===== config.mk =====
export PLATFORM = asap7
export DESIGN_NAME = crc_lfsr
export DESIGN_NICKNAME = d
export VERILOG_FILES = /design/src/rtl/crc_lfsr.sv
export SDC_FILE = /design/constraint.sdc
export NUM_CORES = 1
export LEC_CHECK = 0
export ABC_AREA = 1
export BUFFER_PORTS_ARGS = -buffer_cell BUFx2_ASAP7_75t_R
export CORE_AREA = 2.5 2.5 6.6 6.8
export CORNER = TC
export CTS_CLUSTER_SIZE = 14
export DETAILED_ROUTE_END_ITERATION = 10
export DIE_AREA = 0 0 9.1 9.3
export GPL_ROUTABILITY_DRIVEN = 0
export SLEW_MARGIN = 10
export SYNTH_ARGS = -nofsm -noshare
export SYNTH_HDL_FRONTEND = slang
export SYNTH_SLANG_ARGS = --single-unit

===== constraint.sdc =====
# times in ps, capacitances in fF
create_clock -name clk -period 460 [get_ports clk]
set_input_delay 46 -clock clk [delete_from_list [all_inputs] [get_ports clk]]
set_output_delay 46 -clock clk [all_outputs]
set_load 2 [all_outputs]

===== src/rtl/crc_lfsr.sv =====
// CRC LFSR shared by the receive checker and the transmit generator.
// Ports:
//   clk, rst  clock / synchronous active-high reset (reset loads SEED)
//   load      reload SEED (highest priority after reset)
//   step, d   advance the LFSR with data bit d
//   shift     shift right with zero fill, presenting the next CRC bit
//   bit_out   current LFSR bit 0 (next CRC bit to send / compare)
module crc_lfsr #(
  parameter int                   W    = 8,
  parameter logic [W-1:0]         POLY = 8'h44,
  parameter logic [W-1:0]         SEED = 8'hD8
) (
  input  logic clk,
  input  logic rst,
  input  logic load,
  input  logic step,
  input  logic d,
  input  logic shift,
  output logic bit_out
);

  logic [W-1:0] lfsr;
  logic [W-1:0] stepped;
  logic         fb;

  // Feedback enters the top stage; every tap n folds it into stage n-1.
  always_comb begin
    stepped    = '0;
    fb         = d ^ lfsr[0];
    stepped[W-1] = fb;
    for (int n = 1; n < W; n++)
      stepped[n-1] = lfsr[n] ^ (POLY[n] & fb);
  end

  always_ff @(posedge clk) begin
    if (rst || load)  lfsr <= SEED;
    else if (step)    lfsr <= stepped;
    else if (shift)   lfsr <= {1'b0, lfsr[W-1:1]};
  end

  assign bit_out = lfsr[0];

endmodule


==> reports/results.txt <==
outcome: complete, no violations
worst reg2reg endpoint: lfsr[5]$_SDFFE_PP0P_
max-cap violations: 0
Post-Syn Area: 6.153 sq um
final net count: 65
diode count: 0
final setup skew: 1.656 ps
H-tree depth: 1
CP arrival: 147 ps
TritonCTS sink count: 8
FP Rows: 15
Clock transition at path regs: 15 ps
gr ovfl total: 0
crit path max fanout: 4
Max Freq: 5180 MHz
warnings from Yosys: 1
Power Dens Cells: 5833 mW/mm^2
placed cell area: 7.203 sq um
final period utilization: 41.96%
Max-slew headroom: 80.25%
XOR/XNOR Fraction of Synth Area: 2.607%
RSZ-0062 raised after global routing: false
hold depth: 4
Tot GR Track Use: 1.447%
fin. max-slew vios: 0
R2R Path Start: lfsr[0]$_SDFFE_PP0P_
grt M4 use: 1.439%
final setup TNS: 0 ps
endpoints failing hold: 0
share of the synthesized area in the top cell type: 37.91%
worst slack at placement: 276.6 ps
Placed Cells: 84
fraction of registers with async set/reset: 0%
top cells by count, synth: 9 x INVx1, 8 x DFFHQNx1, 6 x NOR2x1
routed vias: 358
Largest regs: lfsr: 8 flops
Final setup viols: 0
vias in the first global route: 366
post-route cell area: 7.421 sq um
Starting Density: 37.51%
first-pass GRT wire length: 147 um
die area: 84.63 sq um
layout cell share with drive strength beyond 1: 35.09%
Final HPWL DP: 73.10 um
first-pass iteration count of the detailed router: 2
Num CTS Buffers: 3
Hold EP: lfsr[5]$_SDFFE_PP0P_
Hold Crit Start: step
vias per std cell: 4.115
post-synthesis compound-gate area fraction: 15.17%
post-synth net total: 55
DR iter-0 viols: 10
largest family of logic cells by synthesized area: simple AND/OR/NAND/NOR gates
WL final: 87 um
Final Worst Setup Slack: 267.0 ps
Setup crit end kind: output port
CTS tree: built
Mapped Cells: 49
Reg2Reg Setup Slack: 286 ps
Root Driver: BUFx2
Core Region: 16.40 sq um
Die W: 9.100 um
pin count of the biggest net entering global routing: 15
R2R depth: 4
crit path launch type: register
DRC: 0
area delta synth->final: 20.61%
WL/cell: 1.000 um
Hold Slack: 51.07 ps
post-synthesis sequential area ratio: 37.91%
post-synth top area cell: DFFHQNx1
Max clock buf depth: 2
Resize count post-CTS: 0
Final ANT Viol Nets: 0
cts hold-fix bufs: 0
M3 Resource Use GR: 2.109%
adder-cell share of the synthesized area: 0%
count leader, synth: INVx1
M2 Use GR: 2.641%
Cell variety after synth: 14
Synth Area per Inst: 0.1256 sq um
Die Y-Extent: 9.300 um
Util after Layout: 45.24%
largest register by flop count: lfsr
peak supply drop: 1.038 mV
Synth area leaders: DFFHQNx1 38%, AOI21x1 9.5%, NOR2x1 8.5%
Hold/Removal Path Class: input pin to register
max reg flops: 8
ys flop type: DFFHQNx1
WP data required: 414 ps
# Post-CTS Setup Buffers: 0
Layout Cells excl Fill: 87
simple-gate share of the synthesized area: 32.70%
Power Total: 0.04329 mW
Buffers on Ports: 6
gr busiest metal: M2
Clk Latency, worst-skew pair: 37 ps
minimum clock period: 193.0 ps
CP Class: register to output port
Leakage: 5.554 nW
IO Count: 7
#FFs+latches synth: 8
Least-Margin Pin Slew: 63.21 ps
==> layout by cell type (no fill, tap or decap) <==
| cell type | count |
|---|---|
| AOI21x1 | 5 |
| BUFx2 | 9 |
| OA211x2 | 2 |
| AND2x2 | 4 |
| XNOR2x2 | 1 |
| INVx1 | 9 |
| DFFHQNx1 | 8 |
| OR3x1 | 4 |
| AND2x4 | 2 |
| NOR2x1 | 6 |
| OAI21x1 | 1 |
| NAND2x1 | 4 |
| INVx2 | 1 |
| NOR2x2 | 1 |
==> per-layer routing <==
layer,part of all wire [%],wire [um]
M2,38,33
M3,43,37
M7,0,0
M6,0,0
M4,10,9
M5,8.0,7
==> critical path, stage by stage (launching register included) <==
cell,delay (ps)
DFFHQNx1,70
INVx2,16
BUFx2,24
==> final cells by class <==
cell class | instances | area (sq um)
clock buffer | 3 | 0.2187
fill | 97 | 8.981
inverter | 10 | 0.4520
multi-input combinational | 30 | 3.106
sequential | 8 | 2.333
tap | 30 | 0.8748
timing repair buffer | 6 | 0.4374
==> worst max-delay path by stage <==
stage / endpoint / cells past startpoint / start / slack (ps)
floorplan: lfsr[1]$_SDFFE_PP0P_ / 4 / lfsr[0]$_SDFFE_PP0P_ / 290
global placement: lfsr[5]$_SDFFE_PP0P_ / 5 / step / 278
detailed placement: lfsr[5]$_SDFFE_PP0P_ / 5 / step / 277
CTS: bit_out / 2 / lfsr[0]$_SDFFE_PP0P_ / 265
global route: bit_out / 2 / lfsr[0]$_SDFFE_PP0P_ / 260
finish: bit_out / 2 / lfsr[0]$_SDFFE_PP0P_ / 267
==> cell families (layout without fill, tap and decap cells) <==
group	count (synthesis)	count (layout)
and+or+nand+nor	21	21
DFF	8	8
AOI/OAI and AO/OA	8	8
buffers and inverters	11	19
xor gates and xnor gates	1	1
==> power by group <==
| group | switching [mW] | internal (mW) |
|---|---|---|
| Sequential | 0.000786 | 0.0218 |
| Combinational | 0.00378 | 0.00345 |
| Clock | 0.00678 | 0.00667 |
| Total | 0.0113 | 0.0319 |
No activity file was read; power rests on OpenSTA's default activity.
